<file path="src/rtl/isa_pkg.sv">
// rtl/isa_pkg.sv - instruction-set constants and form decode shared with control_unit
// Purpose: class codes, instruction field bit positions, class legality and
//          register/immediate form decode used by encoder and decoder alike.
// Ports:   none (package).
package isa_pkg;

  localparam logic [2:0] ARITH = 3'd0;
  localparam logic [2:0] JUMP  = 3'd3;
  localparam logic [2:0] LOGIC = 3'd6;
  localparam logic [2:0] SHIFT = 3'd7;

  localparam int CLASS_LSB = 29;
  localparam int SUB_LSB   = 27;
  localparam int RD_LSB    = 22;
  localparam int RS_LSB    = 17;
  localparam int RT_LSB    = 12;
  localparam int IMM_LSB   = 0;
  localparam int TGT_LSB   = 0;

  function automatic logic is_legal_class(input logic [2:0] cls);
    return (cls == ARITH) || (cls == JUMP) || (cls == LOGIC) || (cls == SHIFT);
  endfunction

  // Only meaningful for non-jump classes; jump uses its own target form.
  function automatic logic is_imm_form(input logic [2:0] cls, input logic [1:0] sub);
    return (cls == SHIFT) || ((cls == ARITH) && (sub == 2'd1)) || ((cls == LOGIC) && sub[1]);
  endfunction

endpackage

</file>
<file path="src/rtl/instr_encoder_if.sv">
// rtl/instr_encoder_if.sv - request and instruction-memory write bus of instr_encoder
// Purpose: groups the request handshake/fields and the memory write/ack handshake.
// Ports:   master = loader plus instruction memory (drives request and mem_ack),
//          slave  = instr_encoder (drives in_ready and the memory write request).
interface instr_encoder_if #(
  parameter int ADDR_W = 10
);
  logic              in_valid;
  logic              in_ready;
  logic [2:0]        in_class;
  logic [1:0]        in_sub;
  logic [4:0]        in_rd;
  logic [4:0]        in_rs;
  logic [4:0]        in_rt;
  logic [16:0]       in_imm;
  logic [26:0]       in_target;
  logic              mem_we;
  logic [ADDR_W-1:0] mem_addr;
  logic [31:0]       mem_wdata;
  logic              mem_ack;

  modport master (
    output in_valid, in_class, in_sub, in_rd, in_rs, in_rt, in_imm, in_target, mem_ack,
    input  in_ready, mem_we, mem_addr, mem_wdata
  );

  modport slave (
    input  in_valid, in_class, in_sub, in_rd, in_rs, in_rt, in_imm, in_target, mem_ack,
    output in_ready, mem_we, mem_addr, mem_wdata
  );
endinterface

</file>
<file path="src/rtl/sync_fifo.sv">
// rtl/sync_fifo.sv - single-clock FIFO with occupancy counter
// Purpose: stores WIDTH-bit entries, first-word-fall-through head on dout.
// Ports:   clk, rst_n (async active-low), clear (sync flush), push/din, pop/dout,
//          full, empty, level (occupancy 0..DEPTH).
module sync_fifo #(
  parameter int WIDTH = 32,
  parameter int DEPTH = 4
) (
  input  logic                     clk,
  input  logic                     rst_n,
  input  logic                     clear,
  input  logic                     push,
  input  logic [WIDTH-1:0]         din,
  input  logic                     pop,
  output logic [WIDTH-1:0]         dout,
  output logic                     full,
  output logic                     empty,
  output logic [$clog2(DEPTH):0]   level
);
  localparam int PTR_W = $clog2(DEPTH);
  localparam int LVL_W = PTR_W + 1;

  logic [WIDTH-1:0] mem [DEPTH];
  logic [PTR_W-1:0] wr_ptr;
  logic [PTR_W-1:0] rd_ptr;

  // Pointers wrap naturally because DEPTH is a power of two.
  always_ff @(posedge clk or negedge rst_n) begin
    if (!rst_n) begin
      wr_ptr <= '0;
      rd_ptr <= '0;
      level  <= '0;
    end else if (clear) begin
      wr_ptr <= '0;
      rd_ptr <= '0;
      level  <= '0;
    end else begin
      if (push) wr_ptr <= wr_ptr + PTR_W'(1);
      if (pop)  rd_ptr <= rd_ptr + PTR_W'(1);
      case ({push, pop})
        2'b10:   level <= level + LVL_W'(1);
        2'b01:   level <= level - LVL_W'(1);
        default: level <= level;
      endcase
    end
  end

  always_ff @(posedge clk) begin
    if (push && !clear) mem[wr_ptr] <= din;
  end

  assign dout  = mem[rd_ptr];
  assign full  = (level == LVL_W'(DEPTH));
  assign empty = (level == '0);
endmodule

</file>
<file path="src/rtl/instr_encoder.sv">
// rtl/instr_encoder.sv - encodes instruction words and writes them to instruction memory
// Purpose: encodes accepted requests into 32-bit words, queues them in a FIFO and
//          writes them to consecutive instruction-memory addresses via write/ack.
// Ports:   clk, rst_n (async active-low), clear (sync flush),
//          bus (slave: request handshake + fields, memory write/ack),
//          err (illegal class dropped), wrapped (address wrapped to 0), level (FIFO occupancy).
module instr_encoder
  import isa_pkg::*;
#(
  parameter int                DEPTH     = 4,
  parameter int                ADDR_W    = 10,
  parameter logic [ADDR_W-1:0] BASE_ADDR = '0
) (
  input  logic                   clk,
  input  logic                   rst_n,
  input  logic                   clear,
  instr_encoder_if.slave         bus,
  output logic                   err,
  output logic                   wrapped,
  output logic [$clog2(DEPTH):0] level
);
  localparam int LVL_W = $clog2(DEPTH) + 1;

  typedef enum logic {IDLE, WRITE} state_t;

  state_t            state;
  logic [31:0]       word;
  logic [31:0]       head;
  logic              legal;
  logic              accept;
  logic              push;
  logic              pop;
  logic              full;
  logic              empty;
  logic              mem_we_q;
  logic [ADDR_W-1:0] addr_q;

  always_comb begin
    word = '0;
    word[CLASS_LSB +: 3] = bus.in_class;
    word[SUB_LSB +: 2]   = bus.in_sub;
    if (bus.in_class == JUMP) begin
      word[TGT_LSB +: 27] = bus.in_target;
    end else begin
      word[RD_LSB +: 5] = bus.in_rd;
      word[RS_LSB +: 5] = bus.in_rs;
      if (is_imm_form(bus.in_class, bus.in_sub)) word[IMM_LSB +: 17] = bus.in_imm;
      else                                       word[RT_LSB +: 5]   = bus.in_rt;
    end
  end

  assign legal        = is_legal_class(bus.in_class);
  assign bus.in_ready = !full && !clear;
  assign accept       = bus.in_valid && bus.in_ready;
  // Illegal classes are still handshaken so the loader never stalls on them.
  assign push         = accept && legal;
  assign pop          = (state == WRITE) && bus.mem_ack && !clear;

  sync_fifo #(
    .WIDTH (32),
    .DEPTH (DEPTH)
  ) u_fifo (
    .clk   (clk),
    .rst_n (rst_n),
    .clear (clear),
    .push  (push),
    .din   (word),
    .pop   (pop),
    .dout  (head),
    .full  (full),
    .empty (empty),
    .level (level)
  );

  always_ff @(posedge clk or negedge rst_n) begin
    if (!rst_n) begin
      state    <= IDLE;
      mem_we_q <= 1'b0;
      addr_q   <= BASE_ADDR;
      err      <= 1'b0;
      wrapped  <= 1'b0;
    end else begin
      err     <= accept && !legal;
      wrapped <= 1'b0;
      if (clear) begin
        state    <= IDLE;
        mem_we_q <= 1'b0;
        addr_q   <= BASE_ADDR;
      end else begin
        case (state)
          IDLE: begin
            if (!empty) begin
              state    <= WRITE;
              mem_we_q <= 1'b1;
            end
          end
          WRITE: begin
            if (bus.mem_ack) begin
              addr_q  <= addr_q + ADDR_W'(1);
              wrapped <= &addr_q;
              // An entry remains if more than the head was queued or one arrives now.
              if (!push && (level == LVL_W'(1))) begin
                state    <= IDLE;
                mem_we_q <= 1'b0;
              end
            end
          end
          default: begin
            state    <= IDLE;
            mem_we_q <= 1'b0;
          end
        endcase
      end
    end
  end

  assign bus.mem_we    = mem_we_q;
  assign bus.mem_addr  = addr_q;
  assign bus.mem_wdata = mem_we_q ? head : 32'd0;
endmodule

</file>
<file path="src/flat_wrapper.sv">
// flat-port wrapper written by rule: the top's interface ports become plain ports
module instr_encoder_flat import isa_pkg::*;
#(
  parameter int                DEPTH     = 4,
  parameter int                ADDR_W    = 10,
  parameter logic [ADDR_W-1:0] BASE_ADDR = '0
)
  (clk, rst_n, clear, err, wrapped, level, bus_in_valid, bus_in_class, bus_in_sub, bus_in_rd, bus_in_rs, bus_in_rt, bus_in_imm, bus_in_target, bus_mem_ack, bus_in_ready, bus_mem_we, bus_mem_addr, bus_mem_wdata);
  instr_encoder_if #(.ADDR_W(ADDR_W)) bus_i ();
  input  logic clk;
  input  logic rst_n;
  input  logic clear;
  output logic err;
  output logic wrapped;
  output logic [$clog2(DEPTH):0] level;
  input wire logic [$bits(bus_i.in_valid)-1:0] bus_in_valid;
  input wire logic [$bits(bus_i.in_class)-1:0] bus_in_class;
  input wire logic [$bits(bus_i.in_sub)-1:0] bus_in_sub;
  input wire logic [$bits(bus_i.in_rd)-1:0] bus_in_rd;
  input wire logic [$bits(bus_i.in_rs)-1:0] bus_in_rs;
  input wire logic [$bits(bus_i.in_rt)-1:0] bus_in_rt;
  input wire logic [$bits(bus_i.in_imm)-1:0] bus_in_imm;
  input wire logic [$bits(bus_i.in_target)-1:0] bus_in_target;
  input wire logic [$bits(bus_i.mem_ack)-1:0] bus_mem_ack;
  output wire logic [$bits(bus_i.in_ready)-1:0] bus_in_ready;
  output wire logic [$bits(bus_i.mem_we)-1:0] bus_mem_we;
  output wire logic [$bits(bus_i.mem_addr)-1:0] bus_mem_addr;
  output wire logic [$bits(bus_i.mem_wdata)-1:0] bus_mem_wdata;
  assign bus_i.in_valid = bus_in_valid;
  assign bus_i.in_class = bus_in_class;
  assign bus_i.in_sub = bus_in_sub;
  assign bus_i.in_rd = bus_in_rd;
  assign bus_i.in_rs = bus_in_rs;
  assign bus_i.in_rt = bus_in_rt;
  assign bus_i.in_imm = bus_in_imm;
  assign bus_i.in_target = bus_in_target;
  assign bus_i.mem_ack = bus_mem_ack;
  assign bus_in_ready = bus_i.in_ready;
  assign bus_mem_we = bus_i.mem_we;
  assign bus_mem_addr = bus_i.mem_addr;
  assign bus_mem_wdata = bus_i.mem_wdata;
  instr_encoder #(.DEPTH(DEPTH), .ADDR_W(ADDR_W), .BASE_ADDR(BASE_ADDR)) u_core (.clk(clk), .rst_n(rst_n), .clear(clear), .bus(bus_i), .err(err), .wrapped(wrapped), .level(level));
endmodule
</file>
<file path="config.mk">
export PLATFORM = asap7
export DESIGN_NAME = instr_encoder_flat
export DESIGN_NICKNAME = d
export VERILOG_FILES = /design/src/rtl/isa_pkg.sv /design/src/rtl/instr_encoder_if.sv /design/src/rtl/sync_fifo.sv /design/src/rtl/instr_encoder.sv /design/src/flat_wrapper.sv
export SDC_FILE = /design/constraint.sdc
export NUM_CORES = 1
export LEC_CHECK = 0
export BUFFER_PORTS_ARGS = -buffer_cell BUFx2_ASAP7_75t_R
export CAP_MARGIN = 0
export CORE_MARGIN = 2.5
export CORE_UTILIZATION = 30
export CORNER = TC
export CTS_BUF_LIST = BUFx4_ASAP7_75t_R BUFx8_ASAP7_75t_R
export DETAILED_ROUTE_END_ITERATION = 7
export SYNTH_ARGS = -nofsm -noshare
export SYNTH_HDL_FRONTEND = slang
export SYNTH_SLANG_ARGS = --single-unit
</file>
<file path="constraint.sdc">
# times in ps, capacitances in fF
create_clock -name clk -period 355 [get_ports clk]
set_clock_uncertainty 20 [all_clocks]
set_input_delay 17.75 -clock clk [delete_from_list [all_inputs] [get_ports clk]]
set_output_delay 17.75 -clock clk [all_outputs]
set_load 1 [all_outputs]
</file>
---- Word level (Yosys, flattened, before mapping) ----
Memories as Yosys holds them, arrays and structs flattened.
Cells that the tools add are included.
operators by class
  bitwise operators ....................... 1
  mux-type cells .......................... 28
  reduce and logical (&&, ||, !) cells .... 29
  add/sub/neg operators ................... 5
  equality and inequality tests ........... 11
operators by type and width
  operator                                                         count
  32-bit two-way mux                                               1
  10-bit two-way mux                                               3
  27-bit two-way mux                                               1
  1-bit two-way mux                                                13
  12-bit two-way mux                                               1
  10-bit by 1-bit adder with 10-bit output, second input constant  1
  1-bit logical AND                                                10
  10-bit AND reduction                                             1
  3-bit == test, second input constant                             3
  3-bit inequality test, second input constant                     3
  2-bit two-way mux                                                4
  2-bit nonzero test                                               4
  3-bit logical NOT                                                2
  3-bit case mux with 2 select lines                               1
  1-bit logical OR                                                 5
  5-bit two-way mux                                                1
  2-bit by 1-bit adder with 2-bit output, second input constant    2
  2-bit by 1-bit == test with 1-bit output, second input constant  2
  1-bit logical NOT                                                4
  1-bit case mux with 2 select lines                               2
  3-bit by 1-bit adder with 3-bit output, second input constant    1
  3-bit by 1-bit == test with 1-bit output, second input constant  1
  3-bit by 2-bit == test with 1-bit output, second input constant  1
  3-bit two-way mux                                                1
  other kinds (6)                                                  6
word-level totals
  register bits after elaboration ......... 21
  memory bits (writable) .................. 128
  memories ................................ 1
  word-level logic and storage cells ...... 83
  output and inout bits ................... 49
memories
  memory             words  width  rd ports  clocked after Yosys merged registers in  write ports  line             source
  u_core.u_fifo.mem  4      32     1         0                                        1            sync_fifo.sv:23  logic [WIDTH-1:0] mem [DEPTH];

---- Longest topological paths before layout ----
Gate-level depths: netlist of the first run.
  word-level depth ........................ 11
  depth in mapped cells ................... 8

---- Cells and area by module ----
From an unflattened synthesis of the first run, not the netlist that was laid out.
unflattened totals
  cells, all modules ...................... 903
  area, all modules ....................... 112.222 µm²
modules (own cells, without submodules)
  module         seq. area each (µm²)  cells an instance  area an instance (µm²)  instances
  sync_fifo      39.978                707                89.929                  1
  instr_encoder  5.307                 196                22.293                  1

---- Least setup slack after synthesis of the first run ----
No wires, ideal clock.
  kind .................................... register to register
  start ................................... reg u_core.u_fifo.level[1]
  end ..................................... mem u_core.u_fifo.mem[2][10]
  buffers on the path ..................... 3
  cell stages (with the launch flop) ...... 9
  period minus slack after synthesis ...... 297.9 ps
  arrival ................................. 259.9 ps
  path slack .............................. 57.1 ps
  cells stage by stage .................... DFFASRHQNx1 BUFx2 AND2x2 AO211x2 OR4x1 BUFx4f BUFx6f NAND2x1 OA21x2
on the way
  longest elaborated chain between the ends .. 8
ends and longest elaborated chain
  what                                     line                 source
  start, declared                          sync_fifo.sv:18      output logic [$clog2(DEPTH):0] level
  start signal, assigned                   sync_fifo.sv:41      2'b10: level <= level + LVL_W'(1);
  start signal, assigned                   sync_fifo.sv:42      2'b01: level <= level - LVL_W'(1);
  start signal, assigned                   sync_fifo.sv:43      default: level <= level;
  3-bit == test                            sync_fifo.sv:53      assign full = (level == LVL_W'(DEPTH));
  1-bit logical NOT                        instr_encoder.sv:53  assign bus.in_ready = !full && !clear;
  1-bit logical AND                        instr_encoder.sv:53
  1-bit logical AND                        instr_encoder.sv:54  assign accept = bus.in_valid && bus.in_ready;
  1-bit logical AND                        instr_encoder.sv:56  assign push = accept && legal;
  1-bit logical AND                        sync_fifo.sv:49      if (push && !clear) mem[wr_ptr] <= din;
  1-bit two-way mux                        sync_fifo.sv:49
  1-bit two-way mux (implied by the code)  sync_fifo.sv:49
  end, declared                            sync_fifo.sv:23
Every way passes these cells.

---- Worst setup path in the final report of the first run ----
  start ................................... reg u_core.u_fifo.rd_ptr[0]
  end ..................................... out bus_mem_wdata[27]
on the way
  longest elaborated chain between the ends .. 2
ends and longest elaborated chain
  what                    line                  source
  start, declared         sync_fifo.sv:25       logic [PTR_W-1:0] rd_ptr;
  start signal, assigned  sync_fifo.sv:39       if (pop) rd_ptr <= rd_ptr + PTR_W'(1);
  memory 4 x 32 bit       n/a
  32-bit two-way mux      instr_encoder.sv:119  assign bus.mem_wdata = mem_we_q ? head : 32'd0;
  end, declared           flat_wrapper.sv:28    output wire logic [$bits(bus_i.mem_wdata)-1:0] bus_mem_wdata;
Every way passes these cells.

==> impl_metrics.json, run 1 <==
{
  "status": "complete, but fails checks",
  "violations": "negative setup slack",
  "hpwl_um": 1750,
  "crit_fanout": 9,
  "cts_buffer_depth": 2,
  "synth_warnings": 1,
  "rr_worst_depth": 7,
  "grt_pass1_wl_um": 4040,
  "min_period_over_period_pct": 100,
  "wl_um": 2700,
  "tns_ps": -2.01,
  "drt-initial-drc-count": 120,
  "gr-total-overflow": 0,
  "cts.sinks": 149,
  "end_kind": "output pin",
  "slew_violations": 0,
  "worst-r2r-setup-slack_ps": 13,
  "path_buf_inv": 3,
  "max-cap-violations": 0,
  "setup_viol": 4,
  "drive_gt1_share_pct": 54.7,
  "path_delay_family": "buffers and inverters",
  "rows": 70,
  "r2r-start": "u_core.u_fifo.level[2]",
  "clk_latency_ps": 79,
  "cts_tree": "done",
  "stdcell_count": 1303,
  "yosys.cell_types.count": 33,
  "rsz0062_at_grt": "yes",
  "dp_cells": 1094,
  "area.growth.synth_to_final_pct": 26.2,
  "vias": 8426,
  "vdd_drop_max_mv": 3.61,
  "min_period_ps": 356,
  "grt_pass1_vias": 7711,
  "wl_per_cell_um": 2.07,
  "ant_nets": 0,
  "cp_num_cells": 6,
  "start_util_pct": 30.7,
  "hold_end": "u_core.u_fifo.mem[3][10]",
  "synth_cells": 860,
  "hp-start": "bus_in_target[10]",
  "fill_cells": 1800,
  "fmax_mhz": 2810,
  "fin_nets": 1219,
  "critPathSlowestCell": "DFFASRHQNx1",
  "syn_area_um2": 111,
  "cp_cell_sequence": "BUFx3 -> BUFx8 -> NAND2x1 -> OA211x2 -> OA21x2 -> BUFx2",
  "cellLeakagePower_uw": 0.129,
  "die_area_um2": 588,
  "max-slew-margin-rel_pct": 59.8,
  "port-buffer-count": 117,
  "die_h_um": 24.3,
  "synth_top_area_cell": "DFFHQNx1",
  "synth_top_area_share_pct": 33.6,
  "yosysSeqAreaShare_pct": 40.7,
  "tightest_slew_ps": 129,
  "final_util_pct": 38.7,
  "r2r_end": "u_core.u_fifo.mem[1][5]",
  "power.total_uw": 1880,
  "min_delay_path_depth": 5,
  "hold_viol_final": 0,
  "whs_ps": 3.51,
  "drtPass1Iterations": 4,
  "holdCritPathClass": "in2reg",
  "synth_flop_cell": "DFFHQNx1",
  "power_density_nw_per_um2": 13400,
  "path_class": "reg2out",
  "placeableCoreArea_um2": 362,
  "cp.arrival_ps": 318,
  "drc_errors": 0,
  "place_congestion": 0.513,
  "fp.dieW_um": 24.3,
  "async_flop_share_pct": 14.1,
  "clk_pin_slew_worst_paths_ps": 19,
  "start_kind": "flop",
  "diodes": 0,
  "fin_ws_ps": -0.773,
  "synth_area_leaders": "DFFHQNx1 34%, NAND2x1 16%, OA21x2 15%",
  "ys_ff_latch": 149,
  "cts_root_buf": "BUFx4",
  "crit_required_ps": 317,
  "numCtsBuffers": 17,
  "avgViaCountPerCell": 6.47,
  "h-tree-depth": 4,
  "cpPeakStageDelay_ps": 77,
  "num_io_pins": 118,
  "avgSynthCellArea_um2": 0.129,
  "grt_max_degree": 73,
  "grt_usage_pct": 5.38
}
## kinds of logic (layout without fill, tap and decap cells)
family | Yosys count | count (layout) | synth area share [%]
AO/OA/AOI/OAI | 278 | 278 | 27.2
AND/OR/NAND/NOR | 268 | 268 | 21.4
buffers and inverters | 154 | 437 | 9.13
flip-flops | 149 | 149 | 40.7
XOR/XNOR | 10 | 10 | 1.44
other | 1 | 21 | 0.0393
## tightest hold or removal path, delay by kind of cell
kind / cells / cell delay [ps]
AO/OA/AOI/OAI: 2 / 45
buffers and inverters: 3 / 55
## power breakdown
| part | internal [uW] | total [uW] | leakage, uW | switching [uW] |
|---|---|---|---|---|
| sequential | 677 | 769 | 0.0314 | 92.5 |
| combinational | 430 | 713 | 0.0917 | 283 |
| clock | 182 | 400 | 0.00579 | 218 |
## final cells by class
type	instances	area (um2)	share of cell area, %
multi-input combinational	556	56.5	40.2
sequential	149	45.3	32.3
timing repair buffer	315	24.6	17.5
tap	140	4.08	2.91
inverter	90	3.95	2.82
clock buffer	17	2.90	2.07
clock inverter	15	2.14	1.53
tie	21	0.919	0.654
## metrics by stage
step	instance area, um2	setup WS [ps]
4_1_cts	138	1.82
6_report	140	-0.773
5_1_grt	140	-17.0
2_1_floorplan	112	57.1
3_3_place_gp	121	49.3
3_5_place_dp	121	45.4
## how the worst max path moves through the flow
stage	start	end	slack [ps]
after floorplan	u_core.u_fifo.level[1]	u_core.u_fifo.mem[2][10]	57
after global placement	u_core.u_fifo.level[2]	u_core.u_fifo.mem[1][10]	49
final	u_core.u_fifo.rd_ptr[0]	bus_mem_wdata[27]	-0.8
after global routing	u_core.u_fifo.rd_ptr[0]	bus_mem_wdata[1]	-17
after detailed placement	u_core.u_fifo.level[2]	u_core.u_fifo.mem[1][8]	45
after CTS	u_core.u_fifo.rd_ptr[0]	bus_mem_wdata[12]	2
## cell usage in the layout, fill, tap and decap left out, drive strengths merged, types with 4 or more instances in the layout
| cell type | instances |
|---|---|
| BUF | 332 |
| NAND2 | 199 |
| OA21 | 162 |
| DFFHQN | 128 |
| INV | 102 |
| OA211 | 67 |
| AND2 | 28 |
| AO21 | 24 |
| DFFASRHQN | 21 |
| TIEHI | 21 |
| OR4 | 13 |
| AO22 | 12 |
| AND3 | 11 |
| XNOR2 | 9 |
| OA221 | 5 |
| NOR2 | 4 |
| OR3 | 4 |
## registers in the layout, indices dropped and copies added, names as in the netlist, 2 cells and up
signal,cells
u_core.u_fifo.rd_ptr,2
u_core.u_fifo.wr_ptr,2
u_core.bus.mem_addr,10
u_core.u_fifo.mem,128
u_core.u_fifo.level,3
## cell usage after synthesis (12+ instances only)
| cell type | n |
|---|---|
| AO21x1 | 24 |
| BUFx6f | 12 |
| AND2x2 | 28 |
| NAND2x1 | 199 |
| OA21x2 | 162 |
| BUFx2 | 33 |
| OA211x2 | 67 |
| OR4x1 | 13 |
| AO22x1 | 12 |
| INVx1 | 90 |
| DFFHQNx1 | 128 |
| BUFx3 | 15 |
| DFFASRHQNx1 | 21 |
## timing repair
item / 4_1_cts / 5_1_grt
pin swaps: 0 / 16
gates resized for setup: 3 / 19
hold endpoints to repair: 170 / 10
hold buffers: 168 / 4
cloned: 0 / 3
setup buffers: 0 / 2
setup endpoints to repair: 26 / 32
## layer usage
metal	global-route usage (%)	vias to the layer above	wire, um
M1	-	3420	-
M7	0	-	0
M5	1.63	0	117
M4	2.66	82	261
M2	11.9	4546	1100
M6	0	0	0
M3	10.1	378	1220
No activity file was read; power rests on OpenSTA's default activity.
==> inputs of run 2 (changes only) <==
ABC_AREA = 1   (was default)
==> run 2 against run 1 <==
The run now ends clean. Non-clock buffer count up 9. Total power increased by 0.61%. First-iteration DRC count decreased by 8.3%. Routed wire length down 1.9%. Worst setup slack improved by 14 ps. Largest cell class unchanged.
==> impl_metrics.json, run 2 <==
{
  "status": "complete, no violations",
  "rr_worst_depth": 8,
  "cp.arrival_ps": 397,
  "pre_cts_ws_ps": 28.2,
  "synth_flop_cell": "DFFHQNx1",
  "fmax_mhz": 2920,
  "rows": 69,
  "synth.most_common_cell": "AO21x1",
  "multi_input_area_um2": 55.3,
  "netSwitchingFraction_pct": 32.4,
  "vias": 8429,
  "synth_cells": 827,
  "switching_power_uw": 614,
  "dpl_cell_area_um2": 118,
  "path_class": "reg2reg",
  "design_area_um2": 137,
  "whs_ps": 4.27,
  "min_period_ps": 342,
  "internal_power_uw": 1280,
  "grt_pass1_wl_um": 4130,
  "synthSimpleGateAreaFrac_pct": 17.1,
  "hold_viol_final": 0,
  "synthXorXnorAreaFrac_pct": 0.449,
  "diodes": 0,
  "die_h_um": 23.9,
  "avgViaCountPerCell": 6.57,
  "max-cap-violations": 0,
  "p_comb_share_pct": 37.6,
  "avgSynthCellArea_um2": 0.130,
  "fill_cells": 1723,
  "holdCritPathClass": "in2reg",
  "cts_buffer_depth": 2,
  "hold_end": "u_core.wrapped",
  "crit_required_ps": 410,
  "regArea_um2": 45.3,
  "place_congestion": 0.525,
  "num_io_pins": 118,
  "clk_pin_slew_worst_paths_ps": 19,
  "fin_nets": 1201,
  "top_register": "u_core.u_fifo.mem",
  "fp.dieW_um": 23.9,
  "drt-initial-drc-count": 110,
  "vdd_drop_max_mv": 4.34,
  "min_delay_path_depth": 5,
  "h-tree-depth": 4,
  "wl_um": 2650,
  "slew_violations": 0,
  "power_density_nw_per_um2": 13900,
  "drc_errors": 0,
  "crit_top_cell": "NOR2x1",
  "async_flop_share_pct": 14.1,
  "port-buffer-count": 117,
  "placeableCoreArea_um2": 351,
  "synth_warnings": 1,
  "largest_register_ff_count": 128,
  "m4_usage_pct": 2.26,
  "critPathSlowestCell": "DFFASRHQNx1",
  "layout_commonest_cell": "BUFx2",
  "cpPeakStageDelay_ps": 70,
  "r2r_end": "u_core.u_fifo.mem[3][22]",
  "grt_usage_pct": 5.64,
  "setup_viol": 0,
  "layout_common_cells": "300 x BUFx2, 207 x AO21x1, 128 x DFFHQNx1",
  "start_util_pct": 30.5,
  "drtPass1Iterations": 6,
  "wl_per_cell_um": 2.06,
  "gr-total-overflow": 0,
  "area.growth.synth_to_final_pct": 27.5,
  "busiest_layer": "M2",
  "min_period_over_period_pct": 96.4,
  "numCtsBuffers": 17,
  "synth_commonest_cells": "207 x AO21x1, 128 x DFFHQNx1, 94 x NAND2x1",
  "p_seq_share_pct": 42.2,
  "die_area_um2": 571,
  "ys_ff_latch": 149,
  "cts.sinks": 149,
  "synth_area_leaders": "DFFHQNx1 35%, AO21x1 17%, OA21x2 7.9%",
  "start_kind": "flop",
  "synth_comb_area_leader": "compound AO/OA/AOI/OAI gates",
  "synthAdderAreaFrac_pct": 0,
  "tightest_slew_ps": 113,
  "yosysSeqAreaShare_pct": 42.2,
  "max-slew-margin-rel_pct": 64.7,
  "cp_cell_sequence": "NAND2x2 -> OAI21x1 -> NOR2x1 -> AND3x1 -> BUFx8 -> NOR2x1 -> AO21x1 -> BUFx2",
  "synth_top_area_cell": "DFFHQNx1",
  "grt_max_degree": 65,
  "worst-r2r-setup-slack_ps": 13,
  "drive_gt1_share_pct": 42.7,
  "yosys.cell_types.count": 30,
  "cts_tree": "done",
  "synth-compound-area-share_pct": 34.0,
  "power_frac_clock_pct": 20.2,
  "clk_latency_ps": 81,
  "ant_nets": 0,
  "use_m3_pct": 10.5,
  "hpwl_um": 1730,
  "hp-start": "bus_mem_ack",
  "rsz0062_at_grt": "yes",
  "cellLeakagePower_uw": 0.123,
  "use_m2_pct": 13.3,
  "r2r-start": "u_core.u_fifo.level[0]",
  "syn_area_um2": 107,
  "end_kind": "flop",
  "synth_top_area_share_pct": 34.8,
  "cts_root_buf": "BUFx4",
  "grt_pass1_vias": 7839,
  "fin_ws_ps": 12.9,
  "crit_fanout": 54
}
## run 2: cell types whose count changed in the layout (fill, tap and decap cells not counted), moves of 39 or more
cell,before,now
INVx1,89,37
OA211x2,67,1
NAND2x1,187,93
AO21x1,24,207
OAI21x1,2,41
OA21x2,162,83
NOR2x1,4,43
## run 2: metrics by stage
stage	instances	power (uW)	util, %	setup TNS, ps
CTS	1279	1900	38.7	0
global route	1283	1970	38.9	-6.03
global placement	1066	1480	33.7	0
floorplan	847	1340	-	0
finish	1283	1890	38.9	0
detailed placement	1066	1480	33.7	0
## run 2: power by group through the flow
stage	combinational (uW)	clock (uW)	sequential (uW)
3_5_place_dp	665	0	815
5_1_grt	754	405	807
4_1_cts	710	389	798
2_1_floorplan	536	0	808
6_report	712	383	798
3_3_place_gp	662	0	816
## run 2: timing repair
item,4_1_cts,5_1_grt
hold buffers,181,2
endpoints found under the setup margin,32,64
gates cloned,0,0
setup buffers,0,2
hold endpoints to repair,170,4
gates resized for setup,4,14
pin swaps,0,3
## run 2: worst max-delay path by stage
stage | from | endpoint | slack (ps) | cells after the start
2_1_floorplan | u_core.u_fifo.level[0] | u_core.u_fifo.mem[2][27] | 18 | 7
3_3_place_gp | u_core.u_fifo.level[1] | u_core.u_fifo.mem[0][2] | 33 | 8
3_5_place_dp | u_core.u_fifo.level[1] | u_core.u_fifo.mem[0][2] | 28 | 8
4_1_cts | u_core.u_fifo.rd_ptr[0] | bus_mem_wdata[26] | 0.6 | 6
5_1_grt | u_core.u_fifo.rd_ptr[0] | bus_mem_wdata[26] | -2 | 5
6_report | u_core.u_fifo.level[0] | u_core.u_fifo.mem[3][22] | 13 | 8
## run 2: per-layer routing
layer  wire length (um)  up-vias
M4                  239       72
M3                 1190      369
M7                    0        -
M1                    -     3397
M5                   90        0
M2                 1130     4591
M6                    0        0
## run 2: final cells by class
class                   count  share of cell area [%]
clock buffers              17                    2.12
clock inverters            15                    1.11
inverters                  40                    1.32
multi-input cells         579                    40.5
flip-flops and latches    149                    33.1
well taps                 138                    2.94
tie cells                  21                   0.672
repair buffers            324                    18.2
## run 2: logic make-up after synthesis
group	Yosys count
compound gates	374
flops	149
simple gates	202
xor+xnor	3
other cells	1
buf+inv	98
## run 2: critical path, delay by kind of cell, from the launching register on
family	cells	cell delay (ps)
buffers and inverters	2	62
AO/OA/AOI/OAI	2	44
AND/OR/NAND/NOR	4	117
flip-flops	1	70
